## config.mk

```make
export PLATFORM = asap7
export DESIGN_NAME = flt_add_seq
export DESIGN_NICKNAME = d
export VERILOG_FILES = /design/src/rtl/flt_pkg.sv /design/src/rtl/flt_round.sv /design/src/rtl/flt_add_seq.sv
export SDC_FILE = /design/constraint.sdc
export NUM_CORES = 1
export LEC_CHECK = 0
export BUFFER_PORTS_ARGS = -buffer_cell BUFx2_ASAP7_75t_R
export CORE_UTILIZATION = 32
export CORNER = TC
export CTS_CLUSTER_DIAMETER = 40
export DETAILED_ROUTE_END_ITERATION = 10
export GPL_TIMING_DRIVEN = 0
export PLACE_DENSITY = 0.52
export SLEW_MARGIN = 30
export SYNTH_ARGS = -nofsm -noshare
export SYNTH_HDL_FRONTEND = slang
export SYNTH_SLANG_ARGS = --single-unit
```

## constraint.sdc

```tcl
# times in ps, capacitances in fF
create_clock -name clk -period 1227 [get_ports clk]
set_input_delay 61.35 -clock clk [delete_from_list [all_inputs] [get_ports clk]]
set_output_delay 61.35 -clock clk [all_outputs]
set_load 0.5 [all_outputs]
```

## src/rtl/flt_pkg.sv

```systemverilog
// Shared types and constants for the sequential floating-point units.
package flt_pkg;

    // Default (half-precision) geometry
    localparam int DEF_EXP_W = 5;
    localparam int DEF_MAN_W = 10;
    localparam int BIAS      = 2**(DEF_EXP_W-1) - 1;
    localparam int EXP_MAX   = 2**DEF_EXP_W - 1;
    // Working mantissa: hidden, stored mantissa, guard, round, sticky
    localparam int WM_W      = DEF_MAN_W + 4;

    typedef enum logic [2:0] {
        IDLE, UNPACK, ALIGN, ADD, NORM, ROUND, DONE
    } state_t;

    typedef struct packed {
        logic                 sign;
        logic [DEF_EXP_W-1:0] exp;
        logic [DEF_MAN_W-1:0] mant;
    } flt_t;

endpackage

```

## src/rtl/flt_round.sv

```systemverilog
// Combinational mantissa rounding: round-to-nearest-even or truncate.
module flt_round #(
    parameter int MAN_W  = 10,
    parameter int RND_EN = 1
) (
    input  logic [MAN_W:0]   mant_in,   // hidden bit + stored mantissa
    input  logic             g,
    input  logic             r,
    input  logic             s,
    output logic [MAN_W+1:0] mant_out,  // extra msb catches the rounding carry
    output logic             inexact
);
    logic inc;

    // Round up above half, or at exactly half when the lsb is odd
    always_comb begin
        inc      = (RND_EN != 0) && g && (r || s || mant_in[0]);
        mant_out = {1'b0, mant_in} + {{(MAN_W+1){1'b0}}, inc};
        inexact  = g | r | s;
    end
endmodule

```

## src/rtl/flt_add_seq.sv

```systemverilog
// Multi-cycle floating-point add/subtract with start/done handshake.
module flt_add_seq
    import flt_pkg::*;
#(
    parameter int EXP_W  = DEF_EXP_W,
    parameter int MAN_W  = DEF_MAN_W,
    parameter int RND_EN = 1
) (
    input  logic                     clk,
    input  logic                     reset,
    input  logic                     start,
    input  logic                     op,
    input  logic [EXP_W+MAN_W:0]     a,
    input  logic [EXP_W+MAN_W:0]     b,
    output logic [EXP_W+MAN_W:0]     result,
    output logic                     done,
    output logic                     busy,
    output logic                     ovf,
    output logic                     zero,
    output logic                     inexact
);
    localparam int W  = 1 + EXP_W + MAN_W;
    localparam int WM = WM_W - DEF_MAN_W + MAN_W;   // hidden, mant, G, R, S
    localparam int EW = EXP_W + 2;                  // signed exponent headroom
    localparam logic signed [EW-1:0] EX_ONE = EW'(1);
    localparam logic signed [EW-1:0] EX_TOP = EW'((1 << EXP_W) - 1);
    localparam logic [EW-1:0]        D_ONE  = EW'(1);
    localparam logic [EW-1:0]        D_COLL = EW'(MAN_W + 3);

    typedef struct packed {
        logic             sign;
        logic [EXP_W-1:0] exp;
        logic [MAN_W-1:0] mant;
    } fp_t;

    state_t               state, state_nx;
    fp_t                  a_r, b_r, big, sml, r_res;
    logic                 sa, sb, r_ovf, r_zero, r_inx;
    logic                 a_zero, b_zero, a_inf, b_inf, swap, accept;
    logic [EXP_W+MAN_W-1:0] mag_a, mag_b;
    logic [EXP_W-1:0]     e_diff;
    logic [WM-1:0]        ma, mb;
    logic [WM:0]          sum;
    logic signed [EW-1:0] ex, ex_r;
    logic [EW-1:0]        d;
    logic [MAN_W+1:0]     rnd_m;
    logic [MAN_W-1:0]     man_r;
    logic                 rnd_inx;

    // A new request is taken when idle, or once the previous result is out
    assign accept = start && (state == IDLE || (state == DONE && done));

    // Classify captured operands and order them so |big| >= |sml|
    always_comb begin
        a_zero = (a_r.exp == '0);
        b_zero = (b_r.exp == '0);
        a_inf  = &a_r.exp;
        b_inf  = &b_r.exp;
        mag_a  = a_zero ? '0 : {a_r.exp, a_r.mant};
        mag_b  = b_zero ? '0 : {b_r.exp, b_r.mant};
        swap   = mag_b > mag_a;
        big    = swap ? b_r : a_r;
        sml    = swap ? a_r : b_r;
        e_diff = big.exp - sml.exp;
    end

    flt_round #(.MAN_W(MAN_W), .RND_EN(RND_EN)) u_round (
        .mant_in  (sum[WM-1:3]),
        .g        (sum[2]),
        .r        (sum[1]),
        .s        (sum[0]),
        .mant_out (rnd_m),
        .inexact  (rnd_inx)
    );

    // Renormalise after a rounding carry
    always_comb begin
        ex_r  = rnd_m[MAN_W+1] ? ex + EX_ONE : ex;
        man_r = rnd_m[MAN_W+1] ? rnd_m[MAN_W:1] : rnd_m[MAN_W-1:0];
    end

    // State register
    always_ff @(posedge clk or negedge reset) begin
        if (!reset) state <= IDLE;
        else        state <= state_nx;
    end

    // Next-state logic
    always_comb begin
        state_nx = state;
        case (state)
            IDLE:   if (accept) state_nx = UNPACK;
            UNPACK: begin
                if (a_inf || b_inf)     state_nx = DONE;
                else if (e_diff == '0)  state_nx = ADD;
                else                    state_nx = ALIGN;
            end
            ALIGN:  if (d > D_COLL || d == D_ONE) state_nx = ADD;
            ADD:    state_nx = NORM;
            NORM: begin
                if (sum[WM])             state_nx = ROUND;
                else if (sum == '0)      state_nx = DONE;
                else if (!sum[WM-1]) begin
                    if (ex <= EX_ONE)    state_nx = DONE;
                end
                else                     state_nx = ROUND;
            end
            ROUND:  state_nx = DONE;
            DONE:   if (accept) state_nx = UNPACK;
            default: state_nx = IDLE;
        endcase
    end

    // Datapath, staged result and handshake outputs
    always_ff @(posedge clk or negedge reset) begin
        if (!reset) begin
            a_r <= '0;  b_r <= '0;  sa <= 1'b0; sb <= 1'b0;
            ma <= '0;   mb <= '0;   sum <= '0;  ex <= '0;  d <= '0;
            r_res <= '0; r_ovf <= 1'b0; r_zero <= 1'b0; r_inx <= 1'b0;
            result <= '0; done <= 1'b0; busy <= 1'b0;
            ovf <= 1'b0; zero <= 1'b0; inexact <= 1'b0;
        end else begin
            if (accept) begin
                a_r     <= a;
                b_r     <= {b[W-1] ^ op, b[W-2:0]};
                busy    <= 1'b1;
                done    <= 1'b0;
                ovf     <= 1'b0;
                zero    <= 1'b0;
                inexact <= 1'b0;
            end
            case (state)
                UNPACK: begin
                    sa <= big.sign;
                    sb <= sml.sign;
                    ma <= (big.exp != '0) ? {1'b1, big.mant, 3'b000} : '0;
                    mb <= (sml.exp != '0) ? {1'b1, sml.mant, 3'b000} : '0;
                    ex <= {2'b00, big.exp};
                    d  <= {2'b00, e_diff};
                    // Infinity short-circuits; opposite infinities saturate to +inf
                    r_res.exp  <= '1;
                    r_res.mant <= '0;
                    r_res.sign <= (a_inf && b_inf && (a_r.sign != b_r.sign)) ? 1'b0 :
                                  (a_inf ? a_r.sign : b_r.sign);
                    r_ovf  <= a_inf && b_inf && (a_r.sign != b_r.sign);
                    r_zero <= 1'b0;
                    r_inx  <= 1'b0;
                end
                ALIGN: begin
                    if (d > D_COLL) begin
                        mb <= {{(WM-1){1'b0}}, |mb};
                        d  <= '0;
                    end else begin
                        mb <= {1'b0, mb[WM-1:2], mb[1] | mb[0]};
                        d  <= d - D_ONE;
                    end
                end
                ADD: sum <= (sa ^ sb) ? {1'b0, ma} - {1'b0, mb} : {1'b0, ma} + {1'b0, mb};
                NORM: begin
                    if (sum[WM]) begin
                        sum <= {1'b0, sum[WM:2], sum[1] | sum[0]};
                        ex  <= ex + EX_ONE;
                    end else if (sum == '0) begin
                        r_res <= '0; r_ovf <= 1'b0; r_zero <= 1'b1; r_inx <= 1'b0;
                    end else if (!sum[WM-1]) begin
                        if (ex <= EX_ONE) begin
                            // Would go subnormal: flush to +0
                            r_res <= '0; r_ovf <= 1'b0; r_zero <= 1'b1; r_inx <= 1'b1;
                        end else begin
                            sum <= {sum[WM-1:0], 1'b0};
                            ex  <= ex - EX_ONE;
                        end
                    end
                end
                ROUND: begin
                    r_res.sign <= sa;
                    r_zero     <= 1'b0;
                    r_inx      <= rnd_inx;
                    if (ex_r >= EX_TOP) begin
                        r_res.exp  <= '1;
                        r_res.mant <= '0;
                        r_ovf      <= 1'b1;
                    end else begin
                        r_res.exp  <= ex_r[EXP_W-1:0];
                        r_res.mant <= man_r;
                        r_ovf      <= 1'b0;
                    end
                end
                DONE: begin
                    if (!done) begin
                        result  <= r_res;
                        ovf     <= r_ovf;
                        zero    <= r_zero;
                        inexact <= r_inx;
                        done    <= 1'b1;
                        busy    <= 1'b0;
                    end
                end
                default: ;
            endcase
        end
    end
endmodule

```

Word level (Yosys, flattened, before mapping). Cells that the tools add are included.

Output and inout port bits: 21. Logic and storage cells: 166. Register bits after elaboration: 134. Input bits: 36.

Muxes and demuxes: 69. Bitwise logic cells: 7. Eq/ne operators: 17. Add/sub/neg operators: 7. Order comparisons: 4. Reduce and logical (&&, ||, !) cells: 34.

Operator list (count): 2-to-1 mux 16 bit (6); 2-to-1 mux 14 bit (6); 2-to-1 mux 15 bit (4); one-hot mux 16 bit (3 select lines) (1); 2-to-1 mux 7 bit (6); one-hot mux 15 bit (2 select lines) (1); 2-to-1 mux 1 bit (29); one-hot mux 14 bit (2 select lines) (1); one-hot mux 7 bit (2 select lines) (2); 2-to-1 mux 3 bit (7); one-hot mux 3 bit (6 select lines) (1); AND reduction 4 bit (4); adder 14 x 14 -> 15 bit (1); > comparator 15 bit (1); logical NOT 15 bit (1); logical NOT 5 bit (3); != test 3 bit, second input constant (5); subtractor 14 x 14 -> 15 bit (1); OR reduction 14 bit (1); 2-to-1 mux 13 bit (1); adder 11 x 1 -> 12 bit (1); 2-to-1 mux 10 bit (1); AND reduction 5 bit (2); nonzero test 5 bit (2); 28 further kinds (50).

Logic depth before layout (Yosys ltp). Gate-level depths: netlist of the first run.

Depth after elaboration: 9. Gate-level depth with buffers: 20. Mapped depth without buffers: 19.

Cells and area by module. Synthesis of the first run repeated with hierarchy kept, for this count alone.

Cells, all modules: 961. Area, all modules: 130.447 um2.

By module, submodules not included: flt_add_seq (instances 1, cells each 934, seq. area each 49.659 um2, area an instance 127.123 um2); flt_round (instances 1, cells each 27, seq. area each 0.000 um2, area an instance 3.324 um2).

Least setup slack after synthesis of the first run. No wires, ideal clock.

Path kind: register -> register. From: reg sa. To: reg sum[13]. Required time: 1208.2 ps. Arrival: 620.3 ps. Setup time: 18.8 ps. Path buffers: 1. Path slack: 587.9 ps. Period minus slack after synthesis: 639.1 ps. Cell stages (with the launch flop): 21. Cell sequence: DFFASRHQNx1 XOR2x2 BUFx2 NOR2x1 XNOR2x2 FAx1 INVx1 MAJx2 MAJx2 MAJx2 MAJx2 INVx1 FAx1 INVx1 FAx1 MAJx2 MAJx2 FAx1 XNOR2x2 XNOR2x2 OA21x2.

Word-level cells in the longest chain between the ends: 3.

Ends and longest elaborated chain: start, declared (line flt_add_seq.sv:38) `logic sa, sb, r_ovf, r_zero, r_inx;`; start signal, assigned (line flt_add_seq.sv:134) `sa <= big.sign;`; XOR 1 bit (line flt_add_seq.sv:158) `ADD: sum <= (sa ^ sb) ? {1'b0, ma} - {1'b0, mb} : {1'b0, ma} + {1'b0, mb};`; 2-to-1 mux 15 bit (line flt_add_seq.sv:158); one-hot mux 15 bit (2 select lines) (line flt_add_seq.sv:132) `case (state)`; end signal, assigned (line flt_add_seq.sv:158); end signal, assigned (line flt_add_seq.sv:161) `sum <= {1'b0, sum[WM:2], sum[1] | sum[0]};`; end signal, assigned (line flt_add_seq.sv:170) `sum <= {sum[WM-1:0], 1'b0};`; end, declared (line flt_add_seq.sv:43) `logic [WM:0] sum;`.

No other way between the ends. A chain may end at the register's enable or synchronous reset.

Worst setup path after layout of the first run. Same ends and word-level chain as after synthesis.

==> impl_metrics.csv, run 1 <==
group,metric,value,unit
worst_setup_path,cp-end-kind,"flop",
drt,num_vias,9072,
placement,gp_congestion,0.545,
worst_setup_path,worst-path-max-fanout,10,
drt,wl_per_cell,2.11,um
clock_network,cts_buffer_depth,2,
floorplanning,initial_core_util,0.322,
clock_network,insertion_delay,86,ps
yosys,synth_flop_cell,"DFFASRHQNx1",
clock_network,htree_levels,4,
yosys,synthCells,926,
worst_hold_path,hold_path_class,"in -> reg",
worst_setup_path,crit_type,"reg -> reg",
global_route,grtUsagem2,0.161,
power,p_sw,479,uW
drt,routed_via_density,6.84,
timing,fmax,1.47,GHz
clock_network,cts_setup_buffers,0,
outcome,status,"finished clean",
yosys,ys_ff_latch,131,
yosys,ys_warn_count,1,
layout,fin_area,151,um2
global_route,grt_usage,0.0711,
power,p_leak,0.104,uW
drt,first_iter_violations,227,
layout,syn_to_final_growth,17.3,%
placement,port_buffers,56,
clock_network,path_clk_slew,16,ps
layout,antenna_cells,0,
timing,skew,6.68,ps
global_route,grt_max_degree,50,
worst_setup_path,required,1292,ps
worst_setup_path,rr_worst_depth,20,
timing,hold_viol_final,0,
power,ir_worst_vdd,1.85,mV
global_route,first_global_vias,8301,
floorplanning,core,400,um2
drt,final_antenna_net_count,0,
timing,slew_headroom,0.676,
timing,setup_ws,547,ps
worst_hold_path,hold_path_startpoint,"a[12]",
yosys,synthArstFlopShare,1.00,
power,swShare,0.408,
yosys,ys_top_cells_by_area,"DFFASRHQNx1, AO21x1, OA21x2",
global_route,grtUsagem4,0.0169,
yosys,avgSynthCellArea,0.139,um2
global_route,grt_busiest_layer,"M2",
timing,slew_viol_final,0,
layout,final_cells,1326,
clock_network,cts_tree,"built",
timing,worst_slew_pin_slew,104,ps
yosys,yosysTopAreaCell,"DFFASRHQNx1",
power,p_seq_frac,0.233,
placement,dp_slack,548,ps
floorplanning,ios,57,
yosys,synth_top_area_frac,0.385,
drt,drc,0,
global_route,overflow,0,
timing,rsz0062_at_grt,"false",
worst_setup_path,arrival,744,ps
power,p_int,695,uW
yosys,synth-seq-area-share,0.385,
layout,fin_nets,1206,
floorplanning,die_height,22.1,um
power,p_clk_frac,0.109,
drt,routed_wl,2800,um
yosys,synth_area,129,um2
clock_network,clock_sinks,131,
worst_setup_path,crit-reg2reg-launch,"sa",
floorplanning,num_rows,74,
floorplanning,die_area,487,um2
worst_setup_path,startpoint_type,"flop",
drt,dr.pass1.iters,4,
worst_hold_path,holdPathStages,4,
placement,place_area,144,um2
flow_run,maxCapViolCount,0,
global_route,grtUsagem3,0.155,
timing,layout_min_cycle_time,680,ps
timing,fin_crit_sh,0.554,
worst_hold_path,hold_path_end,"a_r[12]",
timing,finalSetupViolations,0,
placement,dpl.cell_count,1262,
floorplanning,die_w,22.1,um
power,power_density,7760,mW/mm2
clock_network,ctsResizeCount,0,
worst_setup_path,timing.rr.end,"sum[13]",
power,fin_total_pwr,1170,uW
clock_network,ctsRootBufferMaster,"BUFx4",
timing,setup_tns,0,ps
layout,drive_above_1_share,0.367,
global_route,grt_pass1_wl,4400,um
power,combPwrFrac,0.658,
yosys,synth.distinct_cells,43,
clock_network,cts_buffers,17,
worst_setup_path,rrSetupSlack,547,ps
placement,place_hpwl,2170,um
==> placed cells by master (no fill, tap or decap), types with 5 or more instances in the layout <==
cell type / n
OAI21x1: 23
AND2x2: 40
BUFx10: 18
AO32x1: 12
BUFx2: 139
AND3x1: 19
OA211x2: 30
OR4x1: 7
OR3x1: 31
OR2x2: 23
BUFx6f: 10
XNOR2x2: 35
OR5x1: 7
AOI21x1: 21
AND4x1: 8
BUFx3: 5
AO221x1: 7
AO21x1: 90
OA22x2: 8
OA21x2: 56
INVx3: 5
NAND2x1: 63
AOI22x1: 6
DFFASRHQNx1: 131
INVx1: 93
TIEHIx1: 131
XOR2x2: 21
OAI22x1: 23
MAJx2: 16
NOR2x1: 58
==> Yosys cell counts (3+ instances only) <==
cell	count
BUFx3	5
BUFx2	49
OR5x1	7
OR2x2	23
OAI21x1	23
OR3x1	31
BUFx6f	9
AOI21x1	21
DFFASRHQNx1	131
AND4x1	8
AND5x1	4
OA22x2	8
OAI22x1	23
MAJx2	16
AO21x1	90
XNOR2x2	35
AND2x2	40
OA21x2	56
OA221x2	4
AND3x1	19
XOR2x2	21
INVx1	93
OA222x2	4
OR4x1	7
FAx1	4
AO22x1	3
OA211x2	30
NAND2x1	63
AO221x1	7
NOR2x1	58
AOI22x1	6
AO32x1	12
==> sequential cells by signal (all words and copies together), names as in the netlist, 3 cells and up <==
register,cells
a_r,16
b_r,16
r_res,16
result,16
sum,15
mb,14
ma,11
d,7
ex,7
state,3
==> power groups by stage <==
stage / Clock [uW] / Combinational, uW / Sequential (uW)
after global routing: 134 / 810 / 278
after global placement: 0 / 769 / 277
after floorplan: 0 / 684 / 266
final: 128 / 772 / 273
after CTS: 130 / 777 / 274
after detailed placement: 0 / 774 / 277
==> cell type report <==
type                            instances  area, um2
Inverter                               93       4.07
Buffer                                 65       5.55
Fill cell                            2022        249
Sequential cell                       131       49.7
Timing Repair Buffer                   91       7.32
Tie cell                              131       5.73
Multi-Input combinational cell        636       69.6
Clock buffer                           24       4.45
Clock inverter                          7      0.554
Tap cell                              148       4.32
==> routing by layer <==
layer	up-vias	routed length [um]
M7	-	0
M6	0	0
M5	0	26
M4	31	142
M3	312	1480
M2	5191	1160
M1	3538	-
==> cells by family (layout without fill, tap and decap cells) <==
kind of cell	Yosys count	in the layout	share of synthesized area
AO/OA/AOI/OAI	293	293	0.257
AND/OR/NAND/NOR	267	267	0.191
buffers and inverters	158	280	0.0746
flip-flops	131	131	0.385
XOR/XNOR	56	56	0.0696
adder cells (fa/ha/maj)	20	20	0.0226
other	1	131	0.000339
==> worst max-delay path by stage <==
stage	startpoint	end	slack [ps]
3_5_place_dp	sa	sum[13]	548
2_1_floorplan	sa	sum[13]	588
6_report	sa	sum[13]	547
3_3_place_gp	sa	sum[13]	552
5_1_grt	sa	sum[13]	525
4_1_cts	sa	sum[13]	543
==> critical path, stage by stage, from the launching register on <==
cell         delay, ps
DFFASRHQNx1         70
XOR2x2              54
BUFx2               43
NOR2x1              17
XNOR2x2             29
FAx1                29
INVx1               18
MAJx2               32
MAJx2               32
MAJx2               30
MAJx2               28
INVx1               12
FAx1                18
INVx1               25
FAx1                34
MAJx2               39
MAJx2               32
FAx1                25
XNOR2x2             41
XNOR2x2             28
OA21x2              20
==> stage by stage <==
| stage | util | hold WS, ps |
|---|---|---|
| 3_3_place_gp | 0.357 | 58.7 |
| 3_5_place_dp | 0.359 | 59.0 |
| 6_report | 0.378 | 7.65 |
| 2_1_floorplan | - | 40.2 |
| 4_1_cts | 0.378 | 5.60 |
| 5_1_grt | 0.378 | 4.27 |
==> timing repair <==
action,in CTS,in global routing
hold buffers,33,0
hold endpoints to repair,80,0
setup endpoints to repair,0,0
No activity file was read; power rests on OpenSTA's default activity.
==> run 2, diff against run 1 <==
--- a/config.mk
+++ b/config.mk
@@ -5,13 +5,14 @@
 export SDC_FILE = /design/constraint.sdc
 export NUM_CORES = 1
 export LEC_CHECK = 0
+export ABC_AREA = 1
 export BUFFER_PORTS_ARGS = -buffer_cell BUFx2_ASAP7_75t_R
 export CORE_UTILIZATION = 32
 export CORNER = TC
 export CTS_CLUSTER_DIAMETER = 40
 export DETAILED_ROUTE_END_ITERATION = 10
 export GPL_TIMING_DRIVEN = 0
-export PLACE_DENSITY = 0.52
+export PLACE_DENSITY = 0.51
 export SLEW_MARGIN = 30
 export SYNTH_ARGS = -nofsm -noshare
 export SYNTH_HDL_FRONTEND = slang
==> constraint.sdc (replaced) <==
# times in ps, capacitances in fF
create_clock -name clk -period 715 [get_ports clk]
set_input_delay 35.75 -clock clk [delete_from_list [all_inputs] [get_ports clk]]
set_output_delay 35.75 -clock clk [all_outputs]
set_load 0.5 [all_outputs]
==> run 2 against run 1 <==
  * Wire length grew 5.6%
  * Die area grew 5.2%
  * Area after synthesis grew 5.8%
  * Setup slack lost 460 ps
  * Cell count grew 14%
  * Via count grew 7.2%
  * Synthesized cell count grew 13%
  * Sequential share of layout area shrank 2.5 points
  * Non-clock buffer count grew 48
  * Core utilization grew 0.99 points
==> impl_metrics.csv, run 2 <==
group,metric,value,unit
drt,drc,0,
global_route,grt_usage,0.0721,
yosys,ys_top_cells_by_area,"DFFASRHQNx1, NOR2x1, AO21x1",
yosys,synth_commonest_cells,"INVx1, DFFASRHQNx1, NOR2x1",
worst_setup_path,cp_num_buf_inv,4,
yosys,yosysMostFrequentCell,"INVx1",
yosys,yosysTopAreaCell,"DFFASRHQNx1",
global_route,grt_pass1_wl,4640,um
placement,port_buffers,56,
clock_network,ctsRootBufferMaster,"BUFx4",
clock_network,cts_buffers,17,
global_route,overflow,0,
yosys,synth.distinct_cells,43,
flow_run,maxCapViolCount,0,
clock_network,ctsResizeCount,0,
yosys,ys_warn_count,1,
worst_setup_path,cpMostUsedCell,"INVx1",
worst_hold_path,hold_path_class,"in -> async",
timing,worst_slew_pin_slew,191,ps
timing,skew,7.06,ps
timing,setup_tns,0,ps
drt,wl_per_cell,1.95,um
drt,dr.pass1.iters,3,
worst_setup_path,cp-end-kind,"flop",
drt,final_antenna_net_count,0,
floorplanning,initial_core_util,0.323,
drt,highest_layer,"M5",
yosys,synth_flop_cell,"DFFASRHQNx1",
layout,antenna_cells,0,
timing,slew_viol_final,0,
yosys,ys_ff_latch,131,
worst_setup_path,arrival,693,ps
yosys,synthCells,1046,
timing,finalSetupViolations,0,
timing,slew_headroom,0.404,
timing,fmax,1.59,GHz
global_route,grt_max_degree,46,
drt,routed_wl,2960,um
layout,fill_cells,2211,
clock_network,htree_levels,4,
drt,num_vias,9727,
worst_setup_path,crit_type,"reg -> reg",
floorplanning,core,422,um2
worst_setup_path,cp-startpoint,"sa",
layout,area.sequential,49.7,um2
drt,first_iter_violations,142,
floorplanning,die_w,22.6,um
worst_setup_path,path_cells,"XNOR2x2 -> INVx1 -> NOR2x1 -> XOR2x2 -> AND2x2 -> NOR2x1 -> AND2x2 -> AO21x1 -> AO221x1 -> OA21x2 -> FAx1 -> INVx1 -> FAx1 -> INVx1 -> OAI21x1 -> AOI21x1 -> INVx1 -> FAx1 -> XNOR2x2 -> AO21x1 -> OAI21x1",
worst_setup_path,worst-path-max-fanout,9,
timing,fin_crit_sh,0.879,
layout,fin_nets,1392,
placement,gp_congestion,0.542,
outcome,status,"finished clean",
layout,multiInputGateArea,75.5,um2
layout,syn_to_final_growth,20.0,%
worst_setup_path,cpMaxStageDelayCell,"DFFASRHQNx1",
drt,wl_m2,1230,um
yosys,synth_area,136,um2
yosys,avgSynthCellArea,0.130,um2
clock_network,insertion_delay,88,ps
layout,layout_commonest_cell,"BUFx2",
worst_setup_path,crit_family,"compound AO/OA/AOI/OAI gates",
clock_network,cts_tree,"built",
timing,rsz0062_at_grt,"false",
worst_setup_path,cpPeakStageDelay,71,ps
layout,drive_above_1_share,0.282,
drt,routed_via_density,6.41,
clock_network,cts_buffer_depth,2,
floorplanning,die_height,22.6,um
global_route,first_global_vias,8986,
timing,layout_min_cycle_time,628,ps
worst_setup_path,startpoint_type,"flop",
layout,layout.cells.most_common_list,"BUFx2, INVx1, DFFASRHQNx1, TIEHIx1, NOR2x1",
floorplanning,die_area,513,um2
drt,dr_wl_m4,128,um
yosys,synthArstFlopShare,1.00,
yosys,synth_top_area_frac,0.364,
drt,m3_wirelength,1570,um
worst_setup_path,required,779,ps
timing,hold_viol_final,0,
floorplanning,num_rows,76,
placement,place_hpwl,2350,um
worst_setup_path,crit-reg2reg-launch,"sa",
clock_network,clock_sinks,131,
floorplanning,ios,57,
yosys,synth-seq-area-share,0.364,
clock_network,path_clk_slew,15,ps
-- run 2: path summary, 6_finish.rpt --
check                        endpoint  slack [ps]  cells after the start
max in group asynchronous      b_r[8]         608                      6
setup reg to reg              sum[13]          87                     21
hold / removal             result[12]           8                      5
setup / recovery              sum[13]          87                     21
hold reg to reg               inexact          55                      1
min in group clk              b_r[15]          12                      4
-- run 2: tightest hold or removal path, cell delays in order --
cell	delay [ps]
BUFx2	13
BUFx2	16
BUFx2	17
BUFx6f	16
BUFx24	25
-- run 2: cell type report --
class                           count  share of cell area
Buffer                             47              0.0256
Clock buffer                       25              0.0270
Clock inverter                      7             0.00338
Inverter                          158              0.0428
Multi-Input combinational cell    709               0.461
Sequential cell                   131               0.303
Tap cell                          152              0.0271
Tie cell                          131              0.0350
Timing Repair Buffer              157              0.0748
-- run 2: metrics by stage --
step / util / setup slack, ps / area [um2] / instances / hold WS [ps]
final: 0.388 / 86.6 / 164 / 1517 / 7.81
after global routing: 0.388 / 58.8 / 164 / 1517 / 5.73
after CTS: 0.386 / 82.4 / 163 / 1508 / 0.0574
after detailed placement: 0.359 / 80.2 / 152 / 1386 / 40.8
after global placement: 0.357 / 83.8 / 151 / 1384 / 58.2
after floorplan: - / 121 / 142 / 1176 / 14.6
-- run 2: kinds of logic after synthesis --
kind of cell    synth area share
simple gates               0.215
other cells             0.000321
compound gates             0.268
fa+ha+maj                0.00983
buf+inv                   0.0822
xor+xnor                  0.0602
flops                      0.364
-- run 2: metal layers --
metal  global-route usage  up-vias
M7                      0        -
M6                      0        0
M5                 0.0131        0
M4                 0.0168       37
M3                  0.156      279
M2                  0.163     5503
M1                      -     3908
-- run 2: repair_timing --
action | 4_1_cts | 5_1_grt
endpoints found under the setup margin | 0 | 0
endpoints found under the hold margin | 93 | 9
hold buffers | 90 | 9
setup buffers | 0 | 0
Power of run 2 is not shown: default switching activity piles up to over one toggle a cycle in this logic, so the estimate is an artifact.
==> run 3, diff against run 2 <==
--- a/config.mk
+++ b/config.mk
@@ -7,12 +7,13 @@
 export LEC_CHECK = 0
 export ABC_AREA = 1
 export BUFFER_PORTS_ARGS = -buffer_cell BUFx2_ASAP7_75t_R
-export CORE_UTILIZATION = 32
+export CORE_UTILIZATION = 30
 export CORNER = TC
 export CTS_CLUSTER_DIAMETER = 40
 export DETAILED_ROUTE_END_ITERATION = 10
 export GPL_TIMING_DRIVEN = 0
-export PLACE_DENSITY = 0.51
+export PLACE_DENSITY = 0.49
+export REMOVE_ABC_BUFFERS = 1
 export SLEW_MARGIN = 30
 export SYNTH_ARGS = -nofsm -noshare
 export SYNTH_HDL_FRONTEND = slang
==> run 3 against run 2 <==
  * Wire length fell by 7.4%
  * Global-route usage fell by 0.78 points
  * Cell area fell by 1.0%
==> impl_metrics.csv, run 3 (same netlist as run 2, synthesis figures left out) <==
group,metric,value,unit
clock_network,ctsRootBufferMaster,"BUFx8",
timing,finalSetupViolations,0,
clock_network,clock_sinks,131,
timing,worst_slew_pin_slew,203,ps
floorplanning,core,448,um2
layout,layout.cells.most_common_list,"INVx1, DFFASRHQNx1, TIEHIx1",
timing,skew,6.55,ps
layout,drive_above_1_share,0.247,
clock_network,cts_buffer_depth,2,
global_route,grt_pass1_wl,4430,um
placement,place_hpwl,2150,um
drt,first_iter_violations,227,
placement,place_area,150,um2
worst_setup_path,worst-path-max-fanout,9,
floorplanning,ios,57,
worst_setup_path,arrival,687,ps
timing,rsz0062_at_grt,"false",
clock_network,insertion_delay,80,ps
drt,dr.pass1.iters,3,
worst_setup_path,path_cells,"XNOR2x2 -> INVx1 -> NOR2x1 -> XOR2x2 -> AND2x2 -> NOR2x1 -> AND2x2 -> AO21x1 -> AO221x1 -> OA21x2 -> FAx1 -> INVx1 -> FAx1 -> INVx1 -> OAI21x1 -> AOI21x1 -> INVx1 -> FAx1 -> XNOR2x2 -> AO21x1 -> OAI21x1",
global_route,grt_usage,0.0642,
timing,setup_ws,84.1,ps
timing,layout_min_cycle_time,631,ps
placement,gp_congestion,0.545,
floorplanning,num_rows,78,
worst_setup_path,crit_type,"reg -> reg",
drt,routed_wl,2740,um
worst_setup_path,rrSetupSlack,84,ps
clock_network,path_clk_slew,13,ps
placement,port_buffers,56,
worst_setup_path,startpoint_type,"flop",
worst_setup_path,required,771,ps
worst_setup_path,rr_worst_depth,21,
clock_network,cts_buffers,17,
worst_hold_path,holdPathStages,4,
layout,syn_to_final_growth,18.8,%
drt,drc,0,
worst_setup_path,cpMaxStageDelayCell,"DFFASRHQNx1",
worst_setup_path,cpPeakStageDelay,68,ps
drt,num_vias,9450,
floorplanning,die_w,23.3,um
worst_hold_path,hold_path_class,"in -> reg",
floorplanning,die_area,544,um2
outcome,status,"finished clean",
global_route,first_global_vias,8664,
worst_setup_path,cpMostUsedCell,"INVx1",
drt,wl_per_cell,1.88,um
global_route,grt_max_degree,51,
layout,fin_area,162,um2
timing,slew_headroom,0.364,
timing,hold_viol_final,0,
layout,layout_commonest_cell,"INVx1",
drt,final_antenna_net_count,0,
drt,routed_via_density,6.49,
layout,antenna_cells,0,
timing,fmax,1.58,GHz
timing,holdWs,9.86,ps
layout,postLayoutCoreUtil,0.362,
clock_network,cts_tree,"built",
clock_network,cts_setup_buffers,0,
floorplanning,initial_core_util,0.304,
worst_setup_path,cp_num_buf_inv,4,
timing,fin_crit_sh,0.882,
clock_network,htree_levels,4,
global_route,overflow,0,
layout,fin_nets,1328,
timing,slew_viol_final,0,
placement,dp_slack,75.6,ps
worst_setup_path,cp-end-kind,"flop",
flow_run,maxCapViolCount,0,
floorplanning,die_height,23.3,um
worst_setup_path,cp.depth,21,
worst_setup_path,crit_family,"compound AO/OA/AOI/OAI gates",
==> run 3: cell count changes in the layout (fill, tap and decap cells not counted) <==
cell and change:
INVx3 -3, INVx4 +5, BUFx12f +1, BUFx10 -13
BUFx4f -2, BUFx3 -4, BUFx4 -1, BUFx12 +1
BUFx2 -69, BUFx6f +5, BUFx16f +16
==> run 3: worst min-delay path, delay by kind of cell <==
kind / cells / cell delay [ps]
buf+inv: 3 / 48
compound gates: 1 / 19
==> run 3: metrics by stage <==
step / TNS [ps] / cells
2_1_floorplan: 0 / 1129
3_3_place_gp: -482 / 1341
3_5_place_dp: 0 / 1355
4_1_cts: 0 / 1455
5_1_grt: 0 / 1457
6_report: 0 / 1457
==> run 3: final timing paths <==
check,start,to
max,sa,sum[13]
min,b[11],b_r[11]
max reg2reg,sa,sum[13]
min reg2reg,r_inx,inexact
max in group asynchronous,reset,a_r[9]
min in group asynchronous,reset,result[15]
==> run 3: layout make-up <==
cell class,instances,area [um2]
well taps,156,4.55
multi-input cells,709,75.5
flip-flops and latches,131,49.7
inverters,158,7.01
clock inverters,9,0.773
tie cells,131,5.73
repair buffers,140,12.3
fillers,2240,286
clock buffers,23,6.50
==> run 3: per-layer routing <==
metal | routed length [um] | track usage
M2 | 1200 | 0.151
M3 | 1370 | 0.130
M4 | 135 | 0.0201
M5 | 40 | 0.0120
M6 | 0 | 0
M7 | 0 | 0
==> run 3: what timing repair did <==
item                                   CTS  global route
gates resized for setup                  0             0
endpoints found under the hold margin   72             0
hold buffers                            68             0
Power of run 3 is left out for the same reason.
